**src/rtl/serial_subtractor_if.sv**
```systemverilog
// serial_subtractor_if: operand/result bundle for serial_subtractor; ov exists only with SERIAL_SUB_OVERFLOW_EN
interface serial_subtractor_if #(parameter int WIDTH = 8);
  logic start;
  logic [WIDTH-1:0] a;
  logic [WIDTH-1:0] b;
  logic bin;
  logic busy;
  logic done;
  logic [WIDTH-1:0] d;
  logic bout;
`ifdef SERIAL_SUB_OVERFLOW_EN
  logic ov;
  modport master (output start, a, b, bin, input busy, done, d, bout, ov);
  modport slave (input start, a, b, bin, output busy, done, d, bout, ov);
`else
  modport master (output start, a, b, bin, input busy, done, d, bout);
  modport slave (input start, a, b, bin, output busy, done, d, bout);
`endif
endinterface

```
**src/rtl/serial_subtractor.sv**
```systemverilog
// serial_subtractor: bit-serial A-B-Bin, LSB first, one full-subtractor cell; ov port with SERIAL_SUB_OVERFLOW_EN
module serial_subtractor #(
  parameter int WIDTH = 8
) (
  input logic clk,
  input logic rst,
  serial_subtractor_if.slave s
);
  localparam int CW = $clog2(WIDTH + 1);
  localparam logic [CW-1:0] LAST = CW'(WIDTH - 1);
  typedef enum logic [1:0] {IDLE, RUN, DONE} state_t;
  state_t state;
  logic [WIDTH-1:0] sa, sb, sr, sr_n;
  logic [CW-1:0] cnt;
  logic br, dbit, br_n;
  always_comb begin
    dbit = sa[0] ^ sb[0] ^ br;
    br_n = (~sa[0] & sb[0]) | (~(sa[0] ^ sb[0]) & br);
    sr_n = WIDTH'({dbit, sr} >> 1);
  end
  always_ff @(posedge clk) begin
    if (rst) begin
      state <= IDLE;
      s.busy <= 1'b0;
      s.done <= 1'b0;
      s.d <= '0;
      s.bout <= 1'b0;
`ifdef SERIAL_SUB_OVERFLOW_EN
      s.ov <= 1'b0;
`endif
      cnt <= '0;
      br <= 1'b0;
      sa <= '0;
      sb <= '0;
      sr <= '0;
    end else begin
      s.done <= 1'b0;
      case (state)
        IDLE, DONE: begin
          if (s.start) begin
            sa <= s.a;
            sb <= s.b;
            br <= s.bin;
            sr <= '0;
            cnt <= '0;
            s.busy <= 1'b1;
            state <= RUN;
          end else state <= IDLE;
        end
        RUN: begin
          sa <= sa >> 1;
          sb <= sb >> 1;
          sr <= sr_n;
          br <= br_n;
          cnt <= cnt + 1'b1;
          if (cnt == LAST) begin
            s.d <= sr_n;
            s.bout <= br_n;
`ifdef SERIAL_SUB_OVERFLOW_EN
            s.ov <= br ^ br_n;
`endif
            s.busy <= 1'b0;
            s.done <= 1'b1;
            state <= DONE;
          end
        end
        default: state <= IDLE;
      endcase
    end
  end
endmodule

```
**src/flat_wrapper.sv**
```systemverilog
// flat-port wrapper written by rule: the top's interface ports become plain ports
module serial_subtractor_flat 
#(
  parameter int WIDTH = 8
)
  (clk, rst, s_start, s_a, s_b, s_bin, s_busy, s_done, s_d, s_bout);
  serial_subtractor_if #(.WIDTH(WIDTH)) s_i ();
  input logic clk;
  input logic rst;
  input wire logic [$bits(s_i.start)-1:0] s_start;
  input wire logic [$bits(s_i.a)-1:0] s_a;
  input wire logic [$bits(s_i.b)-1:0] s_b;
  input wire logic [$bits(s_i.bin)-1:0] s_bin;
  output wire logic [$bits(s_i.busy)-1:0] s_busy;
  output wire logic [$bits(s_i.done)-1:0] s_done;
  output wire logic [$bits(s_i.d)-1:0] s_d;
  output wire logic [$bits(s_i.bout)-1:0] s_bout;
  assign s_i.start = s_start;
  assign s_i.a = s_a;
  assign s_i.b = s_b;
  assign s_i.bin = s_bin;
  assign s_busy = s_i.busy;
  assign s_done = s_i.done;
  assign s_d = s_i.d;
  assign s_bout = s_i.bout;
  serial_subtractor #(.WIDTH(WIDTH)) u_core (.clk(clk), .rst(rst), .s(s_i));
endmodule
```
**config.mk**
```make
export PLATFORM = asap7
export DESIGN_NAME = serial_subtractor_flat
export DESIGN_NICKNAME = d
export VERILOG_FILES = /design/src/rtl/serial_subtractor_if.sv /design/src/rtl/serial_subtractor.sv /design/src/flat_wrapper.sv
export SDC_FILE = /design/constraint.sdc
export NUM_CORES = 1
export LEC_CHECK = 0
export ABC_AREA = 1
export BUFFER_PORTS_ARGS = -buffer_cell BUFx2_ASAP7_75t_R
export CAP_MARGIN = 20
export CELL_PAD_IN_SITES_DETAIL_PLACEMENT = 1
export CELL_PAD_IN_SITES_GLOBAL_PLACEMENT = 2
export CORE_MARGIN = 1
export CORE_UTILIZATION = 38
export CORNER = BC
export DETAILED_ROUTE_END_ITERATION = 16
export PLACE_DENSITY = 0.88
export SETUP_SLACK_MARGIN = 10.0
export SLEW_MARGIN = 20
export SYNTH_ARGS = -nofsm -noshare
export SYNTH_HDL_FRONTEND = slang
export SYNTH_SLANG_ARGS = --single-unit
```
**constraint.sdc**
```tcl
# times in ps, capacitances in fF
create_clock -name clk -period 190 [get_ports clk]
set_clock_uncertainty 5 [all_clocks]
set_input_delay 47.5 -clock clk [delete_from_list [all_inputs] [get_ports clk]]
set_output_delay 47.5 -clock clk [all_outputs]
set_load 3 [all_outputs]
```
==> summary.md, run 1 <==
| Metric | Value |
|---|---|
| Core area | `72.3 sq um` |
| Final nets | `roughly 280` |
| Warnings from Yosys | `1` |
| TNS Setup | `0 ps` |
| Buffers on Ports | `30` |
| CTS H-Tree Depth | `2` |
| Hold Vio Cnt, Final | `0` |
| Sink Count | `41` |
| Finish-stage setup viols | `0` |
| Max cap viols | `0` |
| Synthesized flop and latch total | `41` |
| Vias per cell | `approximately 5.3` |
| Share of layout cells above drive strength 1 | `0.235` |
| Final Max Tran Viols | `0` |
| CP startpoint kind | `flop` |
| Core Rows | `31` |
| Die Footprint | `between 100 and 150 sq um` |
| DIE WIDTH | `10.7 microns` |
| R2R cell count | `6` |
| Clk Tree Root Cell | `BUFx2` |
| Boundary Pins | `31` |
| M4 Use GR | `0.0263` |
| RSZ-0062 raised after global routing | `false` |
| Fmax | `between 5 and 6 GHz` |
| Starting Density | `0.399` |
| Synth top area share | `0.414` |
| GRT Max-Usage Layer | `M2` |
| Synth Flop Type | `DFFHQNx1` |
| First-pass GRT wire length | `767 microns` |
| Pre-antenna DRT Iters | `2` |
| Worst Hold Depth | `3` |
| Diode count | `0` |
| Setup Buffers After CTS | `0` |
| Post_cts resized | `0` |
| Worst-path clk slew | `just under 30 ps` |
| Data arrival, critical path | `195 ps` |
| Cell area after synthesis | `about 29 sq um` |
| Post-synth top area cell | `DFFHQNx1` |
| Routed via count | `approximately 1,700` |
| DRC viols | `0` |
| IR drop worst, VDD | `4.93 mV` |
| GR Overflow Total | `0` |
| Worst-Skew Late Latency | `between 30 and 40 ps` |
| Routability cong. | `around 0.53` |
| CTS max path bufs | `2` |
| PnR worst setup slack | `about 17 ps` |
| CP Max Fanout | `13` |
| Largest net degree at the start of global routing | `19` |
| Top post-synthesis cells by area | `DFFHQNx1 (41%), NAND2x1 (11%), AOI21x1 (11%)` |
| CP endpoint kind | `flop` |
| Hold slack | `between 10 and 15 ps` |
| CTS tree | `built` |
| Run status | `complete, no violations` |
| Post-synthesis sequential area ratio | `0.414` |
| Tmin final | `around 170 ps` |
| Slew @ Worst Pin | `about 70 ps` |
| DRT iter0 DRCs | `18` |
| Cells after Synth | `approximately 220` |
| Synth top cells by count | `INVx1 (46), DFFHQNx1 (41), NAND2x1 (35)` |
| Fin crit share | `0.908` |
| Setup slack after placement | `around 21 ps` |
| Layout area overhead | `18.1%` |
| Antenna-violating nets left | `0` |
| Avg Cell Area, Syn | `about 0.13 sq um` |
| Final HPWL DP | `about 340 microns` |
| Net Count, Synth | `between 200 and 250` |
| Die Height | `about 11 microns` |
| Crit path required time | `roughly 210 ps` |
| HP Class | `in -> reg` |
| Post-DR wirelength/cell | `~1.4 microns` |
| Gr usage total | `0.0524` |
| Post-Layout Cell Count | `roughly 320` |
| Kind of critical path | `reg -> reg` |
| Cell variety after synth | `21` |
| Post-Route WL | `roughly 440 microns` |
| Static Leak | `just under 20 nW` |
| Count leader, synth | `INVx1` |
| Placed cells | `approximately 310` |
| P per Cell Area | `approximately 22,000 mW/mm^2` |
| Tot Pwr | `between 0.7 and 0.8 mW` |
| GRT M2 Usage | `0.116` |
| Post-synth ARST share | `0` |
| Max transition margin | `0.775` |
| Num CTS Buffers | `5` |
| Number of global-route vias before repair | `about 1,800` |
| GR Util M3 | `0.0987` |
| Fillers | `approximately 500` |
| CTS Hold Buffers Added | `0` |
-- through the flow --
stage                util  instance area (sq um)
detailed placement  0.454                   32.8
finish              0.471                   34.1
floorplan               -                   28.9
global route        0.471                   34.1
global placement    0.454                   32.8
CTS                 0.471                   34.1
-- where the power goes --
part	internal [mW]	switching, mW	leakage [nW]
Combinational	0.0403	0.0741	11.7
Clock	0.177	0.113	1.13
Sequential	0.340	0.00583	6.71
Total	0.558	0.193	19.6
-- state kept, by name, summed over array words and instances (netlist names) --
register       flops
u_core.sb          8
u_core.state       2
u_core.cnt         4
u_core.s.busy      1
u_core.s.bout      1
u_core.s.d         8
u_core.sr          7
u_core.sa          8
u_core.br          1
u_core.s.done      1
-- per-layer routing --
layer  vias to the layer above  routed length [microns]
M5                           0                       12
M2                         872                      191
M4                          14                       32
M7                           -                        0
M6                           0                        0
M1                         751                        -
M3                          46                      199
-- cells in the final DEF, fill, tap and decap left out, drive strengths merged, types with 6 or more instances in the layout --
cell | netlist | layout
AOI21 | 26 | 26
AOI22 | 14 | 14
BUF | 10 | 48
DFFHQN | 41 | 41
INV | 48 | 48
NAND2 | 38 | 38
NAND3 | 9 | 9
NOR2 | 6 | 6
OAI21 | 12 | 12
-- final timing paths --
path,startpoint,to,slack [ps]
max,u_core.state[0]$_SDFFE_PP0P_,u_core.sb[5]$_SDFFE_PP0P_,17
min,s_b[1],u_core.sb[1]$_SDFFE_PP0P_,13
max reg2reg,u_core.state[0]$_SDFFE_PP0P_,u_core.sb[5]$_SDFFE_PP0P_,17
min reg2reg,u_core.s.d[0]$_SDFFE_PP0P_,u_core.s.d[0]$_SDFFE_PP0P_,31
-- cells by family (layout without fill, tap and decap cells) --
kind of cell               count (synthesis)  count (layout)  synth area share
AOI/OAI and AO/OA                         59              59             0.251
and+or+nand+nor                           58              58             0.219
buffers and inverters                     58              96             0.109
DFF                                       41              41             0.414
adders and majority gates                  1               1           0.00707
-- critical path: stages (launching register included) --
cell,delay [ps]
DFFHQNx1,55
NAND2x2,25
INVx6,13
NOR2x2,9
BUFx3,26
NAND2x1,12
AOI21x1,9
-- area by class of cell --
cell class	count	area, sq um	area share
clock buffers	8	1.27	0.0372
inverters	48	2.19	0.0642
multi-input cells	118	13.7	0.403
flip-flops and latches	41	12.0	0.351
well taps	62	1.81	0.0530
repair buffers	40	3.12	0.0915
Power figures use the tool's default switching activity.
==> run 2: changes to the inputs <==
--- a/config.mk
+++ b/config.mk
@@ -6,6 +6,7 @@
 export NUM_CORES = 1
 export LEC_CHECK = 0
 export ABC_AREA = 1
+export ABC_CLOCK_PERIOD_IN_PS = 190
 export BUFFER_PORTS_ARGS = -buffer_cell BUFx2_ASAP7_75t_R
 export CAP_MARGIN = 20
 export CELL_PAD_IN_SITES_DETAIL_PLACEMENT = 1
@@ -15,6 +16,7 @@
 export CORNER = BC
 export DETAILED_ROUTE_END_ITERATION = 16
 export PLACE_DENSITY = 0.88
+export RECOVER_POWER = 50
 export SETUP_SLACK_MARGIN = 10.0
 export SLEW_MARGIN = 20
 export SYNTH_ARGS = -nofsm -noshare
==> run 2 against run 1 <==
Compared with the run above: power decreased by 0.14%; clock-buffer cell count unchanged; non-clock buffer count unchanged; via count about the same; first-iteration DRC count unchanged; final area decreased by 0.26%; critical path type unchanged.
==> summary.md, run 2 (synthesis gave the netlist of run 1 again) <==
| Metric | Value |
|---|---|
| CTS tree | `built (unchanged)` |
| Fillers | `488 (unchanged)` |
| Setup Buffers After CTS | `0 (unchanged)` |
| Starting Density | `0.399 (unchanged)` |
| CTS max path bufs | `2 (unchanged)` |
| CTS Hold Buffers Added | `0 (unchanged)` |
| Data arrival, critical path | `200 ps (was 195 ps)` |
| Num CTS Buffers | `5 (unchanged)` |
| DRC viols | `0 (unchanged)` |
| Worst-path clk slew | `29 ps (was 30 ps)` |
| Sink Count | `41 (unchanged)` |
| Die Height | `10.7 microns (unchanged)` |
| Final nets | `275 (unchanged)` |
| Post_cts resized | `0 (unchanged)` |
| Post-Layout Cell Count | `317 (unchanged)` |
| Top sig layer | `M5 (unchanged)` |
| Boundary Pins | `31 (unchanged)` |
| Static Leak | `19.4 nW (was 19.6 nW)` |
| CP startpoint kind | `flop (unchanged)` |
| Number of global-route vias before repair | `1,842 (unchanged)` |
| Slew @ Worst Pin | `72.2 ps (was 72.1 ps)` |
| Largest regs | `u_core.s.d x8, u_core.sa x8, u_core.sb x8 (unchanged)` |
| Critical hold path startpoint | `s_b[1] (unchanged)` |
| Routability cong. | `0.531 (unchanged)` |
| Post-route M2 wirelength | `192 microns (was 191 microns)` |
| First-pass GRT wire length | `767 microns (unchanged)` |
| Gr usage total | `0.0524 (unchanged)` |
| Routed via count | `1,684 (was 1,683)` |
| Final HPWL DP | `340 microns (unchanged)` |
| Critical Path Start | `u_core.state[1]$_SDFFE_PP0P_ (was u_core.state[0]$_SDFFE_PP0P_)` |
| HP Class | `in -> reg (unchanged)` |
| Critical Path Max Stage Delay | `42 ps (was 55 ps)` |
| Kind of critical path | `reg -> reg (unchanged)` |
| GR Overflow Total | `0 (unchanged)` |
| Hold Vio Cnt, Final | `0 (unchanged)` |
| Finish-stage setup viols | `0 (unchanged)` |
| DR WL M4 | `32 microns (unchanged)` |
| R2R cell count | `6 (unchanged)` |
| Max transition margin | `0.775 (about the same)` |
| TNS Setup | `0 ps (unchanged)` |
| Critical-path cell list | `INVx2 > NOR2x1 > BUFx2 > NAND2x1 > OAI21x1 > AOI21x1 (was NAND2x2 > INVx6 > NOR2x2 > BUFx3 > NAND2x1 > AOI21x1)` |
| Buffers on Ports | `30 (unchanged)` |
| Worst r2r src | `u_core.state[1]$_SDFFE_PP0P_ (was u_core.state[0]$_SDFFE_PP0P_)` |
| Commonest non-fill, non-tap cell in the layout | `INVx1 (unchanged)` |
| Most frequent cells in the layout | `INVx1 (46), DFFHQNx1 (41), BUFx2 (37) (was INVx1 (46), DFFHQNx1 (41), NAND2x1 (35), BUFx2 (35), AOI21x1 (26))` |
| Worst-Skew Late Latency | `40 ps (about the same)` |
| Fmax | `5.79 GHz (was 5.80 GHz)` |
| Final Max Tran Viols | `0 (unchanged)` |
| Fin crit share | `0.909 (was 0.908)` |
| RSZ-0062 raised after global routing | `false (unchanged)` |
| Core Rows | `31 (unchanged)` |
| DIE WIDTH | `10.7 microns (unchanged)` |
| IR drop worst, VDD | `4.92 mV (was 4.93 mV)` |
| Slowest cell on crit path | `DFFHQNx1 (unchanged)` |
| CP Max Fanout | `9 (was 13)` |
| CP endpoint kind | `flop (unchanged)` |
| Core area | `72.3 sq um (unchanged)` |
| Worst Hold Depth | `3 (unchanged)` |
| CTS H-Tree Depth | `2 (unchanged)` |
| DRT iter0 DRCs | `18 (unchanged)` |
| P per Cell Area | `22,100 mW/mm^2 (was 22,000 mW/mm^2)` |
| Post-Route WL | `437 microns (was 436 microns)` |
| Max cap viols | `0 (unchanged)` |
| Layout area overhead | `17.8% (was 18.1%)` |
| Placed cells | `309 (unchanged)` |
| Largest net degree at the start of global routing | `19 (unchanged)` |
| Die Footprint | `115 sq um (unchanged)` |
| Tmin final | `173 ps (about the same)` |
| Vias per cell | `5.31 (about the same)` |
| Pre-antenna DRT Iters | `2 (unchanged)` |
| Run status | `complete, no violations (unchanged)` |
| Antenna-violating nets left | `0 (unchanged)` |
| Clk Tree Root Cell | `BUFx2 (unchanged)` |
| Post-DR wirelength/cell | `1.38 microns (about the same)` |
| Crit path required time | `218 ps (was 213 ps)` |
| M3 wire length | `199 microns (unchanged)` |
| Diode count | `0 (unchanged)` |
| Share of layout cells above drive strength 1 | `0.231 (was 0.235)` |
==> run 2: path summary, 6_finish.rpt <==
| kind | end | slack (ps) |
|---|---|---|
| setup / recovery | u_core.cnt[2]$_SDFFE_PP0P_ | 17 |
| hold / removal | u_core.sb[1]$_SDFFE_PP0P_ | 13 |
| setup reg to reg | u_core.cnt[2]$_SDFFE_PP0P_ | 17 |
| hold reg to reg | u_core.s.d[0]$_SDFFE_PP0P_ | 31 |
==> run 2: layout make-up <==
| cell class | instances | area (sq um) | area share |
|---|---|---|---|
| tap | 62 | 1.81 | 0.0532 |
| multi-input combinational | 118 | 13.7 | 0.403 |
| sequential | 41 | 12.0 | 0.352 |
| inverter | 48 | 2.19 | 0.0643 |
| timing repair buffer | 40 | 3.09 | 0.0909 |
| clock buffer | 8 | 1.27 | 0.0373 |
==> run 2: worst max-delay path: cells and delay by family (launching register included) <==
family          cells  cell delay [ps]
compound gates      2               24
buf+inv             2               49
flops               1               42
simple gates        2               43
==> run 2: per-layer routing <==
metal	global-route usage	vias up
M1	-	751
M2	0.116	873
M3	0.0987	46
M4	0.0263	14
M5	0.0150	0
M6	0	0
M7	0	-
==> run 2: report_power, final <==
group	leakage [nW]	internal, mW	switching (mW)
Sequential	6.71	0.340	0.00557
Combinational	11.6	0.0395	0.0740
Clock	1.13	0.177	0.113
==> run 2: metrics by stage <==
stage / util / cell area [sq um] / power, mW / worst slack (ps) / hold slack, ps
floorplan: - / 28.9 / 0.453 / 27.3 / 29.1
CTS: 0.471 / 34.1 / 0.757 / 17.7 / 12.3
finish: 0.470 / 34.0 / 0.750 / 17.4 / 13.3
detailed placement: 0.454 / 32.8 / 0.474 / 20.9 / 30.1
global route: 0.470 / 34.0 / 0.770 / 8.51 / 10.5
global placement: 0.454 / 32.8 / 0.474 / 21.6 / 29.8
==> run 3: changes to the inputs <==
--- a/config.mk
+++ b/config.mk
@@ -6,7 +6,7 @@
 export NUM_CORES = 1
 export LEC_CHECK = 0
 export ABC_AREA = 1
-export ABC_CLOCK_PERIOD_IN_PS = 190
+export ABC_CLOCK_PERIOD_IN_PS = 185
 export BUFFER_PORTS_ARGS = -buffer_cell BUFx2_ASAP7_75t_R
 export CAP_MARGIN = 20
 export CELL_PAD_IN_SITES_DETAIL_PLACEMENT = 1
@@ -15,6 +15,7 @@
 export CORE_UTILIZATION = 38
 export CORNER = BC
 export DETAILED_ROUTE_END_ITERATION = 16
+export GPL_TIMING_DRIVEN = 0
 export PLACE_DENSITY = 0.88
 export RECOVER_POWER = 50
 export SETUP_SLACK_MARGIN = 10.0
==> constraint.sdc (replaced) <==
# times in ps, capacitances in fF
create_clock -name clk -period 185 [get_ports clk]
set_clock_uncertainty 5 [all_clocks]
set_input_delay 46.25 -clock clk [delete_from_list [all_inputs] [get_ports clk]]
set_output_delay 46.25 -clock clk [all_outputs]
set_load 3 [all_outputs]
==> run 3 against run 2 <==
Compared with the run above: sequential share of layout area grew 0.52 points; combinational power grew 4%; non-clock buffer count unchanged; final area fell by 1.5%; wire length increased by 0.69%; fmax up 2.3%; power is 12% lower; global-route usage is essentially flat; via count increased by 2.3%; setup slack lost 1.1 ps; clock power down 36%; die area unchanged; critical endpoint is now u_core.s.d[5]$_SDFFE_PP0P_; highest routed layer unchanged.
==> summary.md, run 3 (synthesis gave the netlist of run 1 again) <==
| Metric | Value |
|---|---|
| Run status | `complete, no violations (unchanged)` |
| Final HPWL DP | `343 microns (was 340 microns)` |
| Largest net degree at the start of global routing | `13 (was 19)` |
| CTS Hold Buffers Added | `0 (unchanged)` |
| Post-Layout Inst Area | `33.5 sq um (was 34.0 sq um)` |
| DR WL M4 | `38 microns (was 32 microns)` |
| NetSw | `0.191 mW (was 0.193 mW)` |
| Tot Pwr | `0.658 mW (was 0.750 mW)` |
| Worst path top cell family by delay | `buffers and inverters (unchanged)` |
| First-pass GRT wire length | `788 microns (was 767 microns)` |
| Most frequent cells in the layout | `INVx1 (47), BUFx2 (41), DFFHQNx1 (41) (was INVx1 (46), DFFHQNx1 (41), BUFx2 (37))` |
| Post-Layout Cell Count | `316 (was 317)` |
| Boundary Pins | `31 (unchanged)` |
| Fin crit share | `0.912 (was 0.909)` |
| Worst r2r src | `u_core.state[1]$_SDFFE_PP0P_ (unchanged)` |
| Tmin final | `169 ps (was 173 ps)` |
| HP Class | `in -> reg (unchanged)` |
| Critical Path Start | `u_core.state[1]$_SDFFE_PP0P_ (unchanged)` |
| Critical hold path startpoint | `s_b[1] (unchanged)` |
| Num CTS Buffers | `5 (unchanged)` |
| Max cap viols | `0 (unchanged)` |
| Worst-Skew Late Latency | `41 ps (was 40 ps)` |
| CTS H-Tree Depth | `2 (unchanged)` |
| CTS max path bufs | `2 (unchanged)` |
| R2R cell count | `5 (was 6)` |
| M3 wire length | `202 microns (was 199 microns)` |
| Buffers on Ports | `29 (was 30)` |
| Gr usage total | `0.0529 (was 0.0524)` |
| IR drop worst, VDD | `4.47 mV (was 4.92 mV)` |
| Core Rows | `31 (unchanged)` |
| Worst-path clk slew | `29 ps (about the same)` |
| Internal power | `0.467 mW (was 0.557 mW)` |
| Finish-stage setup viols | `0 (unchanged)` |
| Sink Count | `41 (unchanged)` |
| Net Sw Frac | `0.291 (was 0.257)` |
| Final core utilization | `0.463 (was 0.470)` |
| Critical Path Max Stage Delay | `38 ps (was 42 ps)` |
| Critical-path cell list | `INVx1 > NOR2x2 > INVx1 > OAI21x1 > OAI21x1 (was INVx2 > NOR2x1 > BUFx2 > NAND2x1 > OAI21x1 > AOI21x1)` |
| DRC viols | `0 (unchanged)` |
| Fmax | `5.93 GHz (was 5.79 GHz)` |
| Largest regs | `u_core.s.d x8, u_core.sa x8, u_core.sb x8 (unchanged)` |
| Pre-antenna DRT Iters | `2 (unchanged)` |
| Worst Hold Depth | `3 (unchanged)` |
| Share of layout cells above drive strength 1 | `0.228 (was 0.231)` |
| CTS tree | `built (unchanged)` |
| Buf/Inv on CP | `2 (unchanged)` |
| Starting Density | `0.399 (unchanged)` |
| Clk Tree Root Cell | `BUFx2 (unchanged)` |
| Final nets | `275 (unchanged)` |
| Vias per cell | `5.45 (was 5.31)` |
| FF-to-FF End | `u_core.s.d[5]$_SDFFE_PP0P_ (was u_core.cnt[2]$_SDFFE_PP0P_)` |
| DIE WIDTH | `10.7 microns (unchanged)` |
| Layout area overhead | `16.1% (was 17.8%)` |
| P per Cell Area | `19,700 mW/mm^2 (was 22,100 mW/mm^2)` |
| Setup Buffers After CTS | `0 (unchanged)` |
| Routability cong. | `0.537 (was 0.531)` |
| Slowest cell on crit path | `DFFHQNx1 (unchanged)` |
| Number of global-route vias before repair | `1,825 (was 1,842)` |
| Post-DR wirelength/cell | `1.39 microns (was 1.38 microns)` |
| Clock network power share | `0.281 (was 0.387)` |
| Routed via count | `1,723 (was 1,684)` |
| CP startpoint kind | `flop (unchanged)` |
| Diode count | `0 (unchanged)` |
| TNS Setup | `0 ps (unchanged)` |
| Post-Route WL | `440 microns (was 437 microns)` |
| Reg-to-reg slack, setup | `16 ps (was 17 ps)` |
| DRT iter0 DRCs | `25 (was 18)` |
| Max transition margin | `0.778 (was 0.775)` |
| Combinational power share | `0.181 (was 0.151)` |
| Hold worst-path end | `u_core.sb[1]$_SDFFE_PP0P_ (unchanged)` |
| CP Max Fanout | `9 (unchanged)` |
| Hold Vio Cnt, Final | `0 (unchanged)` |
| Kind of critical path | `reg -> reg (unchanged)` |
| GR Overflow Total | `0 (unchanged)` |
| RSZ-0062 raised after global routing | `false (unchanged)` |
| Crit path required time | `208 ps (was 218 ps)` |
| Seq pwr share | `0.538 (was 0.461)` |
| Placed inst area | `32.8 sq um (about the same)` |
| Placed cells | `308 (was 309)` |
| Fillers | `479 (was 488)` |
| Post_cts resized | `0 (unchanged)` |
| Core area | `72.3 sq um (unchanged)` |
| Die Footprint | `115 sq um (unchanged)` |
| Commonest non-fill, non-tap cell in the layout | `INVx1 (unchanged)` |
| Static Leak | `18.9 nW (was 19.4 nW)` |
| Post-route M2 wirelength | `187 microns (was 192 microns)` |
| Top sig layer | `M5 (unchanged)` |
| Data arrival, critical path | `192 ps (was 200 ps)` |
| CP endpoint kind | `flop (unchanged)` |
| Slew @ Worst Pin | `71.0 ps (was 72.2 ps)` |
| Die Height | `10.7 microns (unchanged)` |
| Final Max Tran Viols | `0 (unchanged)` |
| Antenna-violating nets left | `0 (unchanged)` |
[run 3: cell types whose count changed in the layout (fill, tap and decap cells not counted), sizes merged]
cell,delta
BUF,-2
INV,+1
[run 3: power by group through the flow]
| stage | Clock (mW) | Sequential (mW) | Combinational, mW |
|---|---|---|---|
| 6_report | 0.185 | 0.354 | 0.119 |
| 3_3_place_gp | 0 | 0.367 | 0.119 |
| 3_5_place_dp | 0 | 0.368 | 0.119 |
| 5_1_grt | 0.198 | 0.355 | 0.126 |
| 2_1_floorplan | 0 | 0.367 | 0.0986 |
| 4_1_cts | 0.189 | 0.355 | 0.120 |
[run 3: routing by layer]
layer | GRT usage | vias up
M3 | 0.101 | 50
M2 | 0.115 | 906
M1 | - | 750
M4 | 0.0281 | 17
M7 | 0 | -
M5 | 0.0154 | 0
M6 | 0 | 0
[run 3: tightest hold or removal path: cells and delay by family]
kind	cells	cell delay [ps]
buffers and inverters	1	11
AO/OA/AOI/OAI	2	13
[run 3: worst max-delay path by stage]
| stage | end | slack, ps | cells after the start |
|---|---|---|---|
| floorplan | u_core.s.bout$_SDFFE_PP0P_ | 24 | 4 |
| global placement | u_core.s.d[5]$_SDFFE_PP0P_ | 9 | 4 |
| detailed placement | u_core.s.d[5]$_SDFFE_PP0P_ | 9 | 4 |
| CTS | u_core.sb[0]$_SDFFE_PP0P_ | 10 | 7 |
| global route | u_core.s.d[6]$_SDFFE_PP0P_ | 9 | 5 |
| finish | u_core.s.d[5]$_SDFFE_PP0P_ | 16 | 5 |
[run 3: cell type report]
cell class	count	area [sq um]	share of cell area
plain buffers	10	0.962	0.0287
clock buffers	6	0.598	0.0178
clock inverters	1	0.0729	0.00218
inverters	48	2.17	0.0648
multi-input cells	118	13.7	0.410
flip-flops and latches	41	12.0	0.357
well taps	62	1.81	0.0540
repair buffers	30	2.19	0.0653
[run 3: per-stage QoR]
step	setup WS [ps]	hold WS [ps]
after floorplan	23.6	29.1
after global placement	9.45	29.8
after detailed placement	9.35	30.1
after CTS	10.3	10.7
after global routing	9.36	9.73
final	16.3	11.1
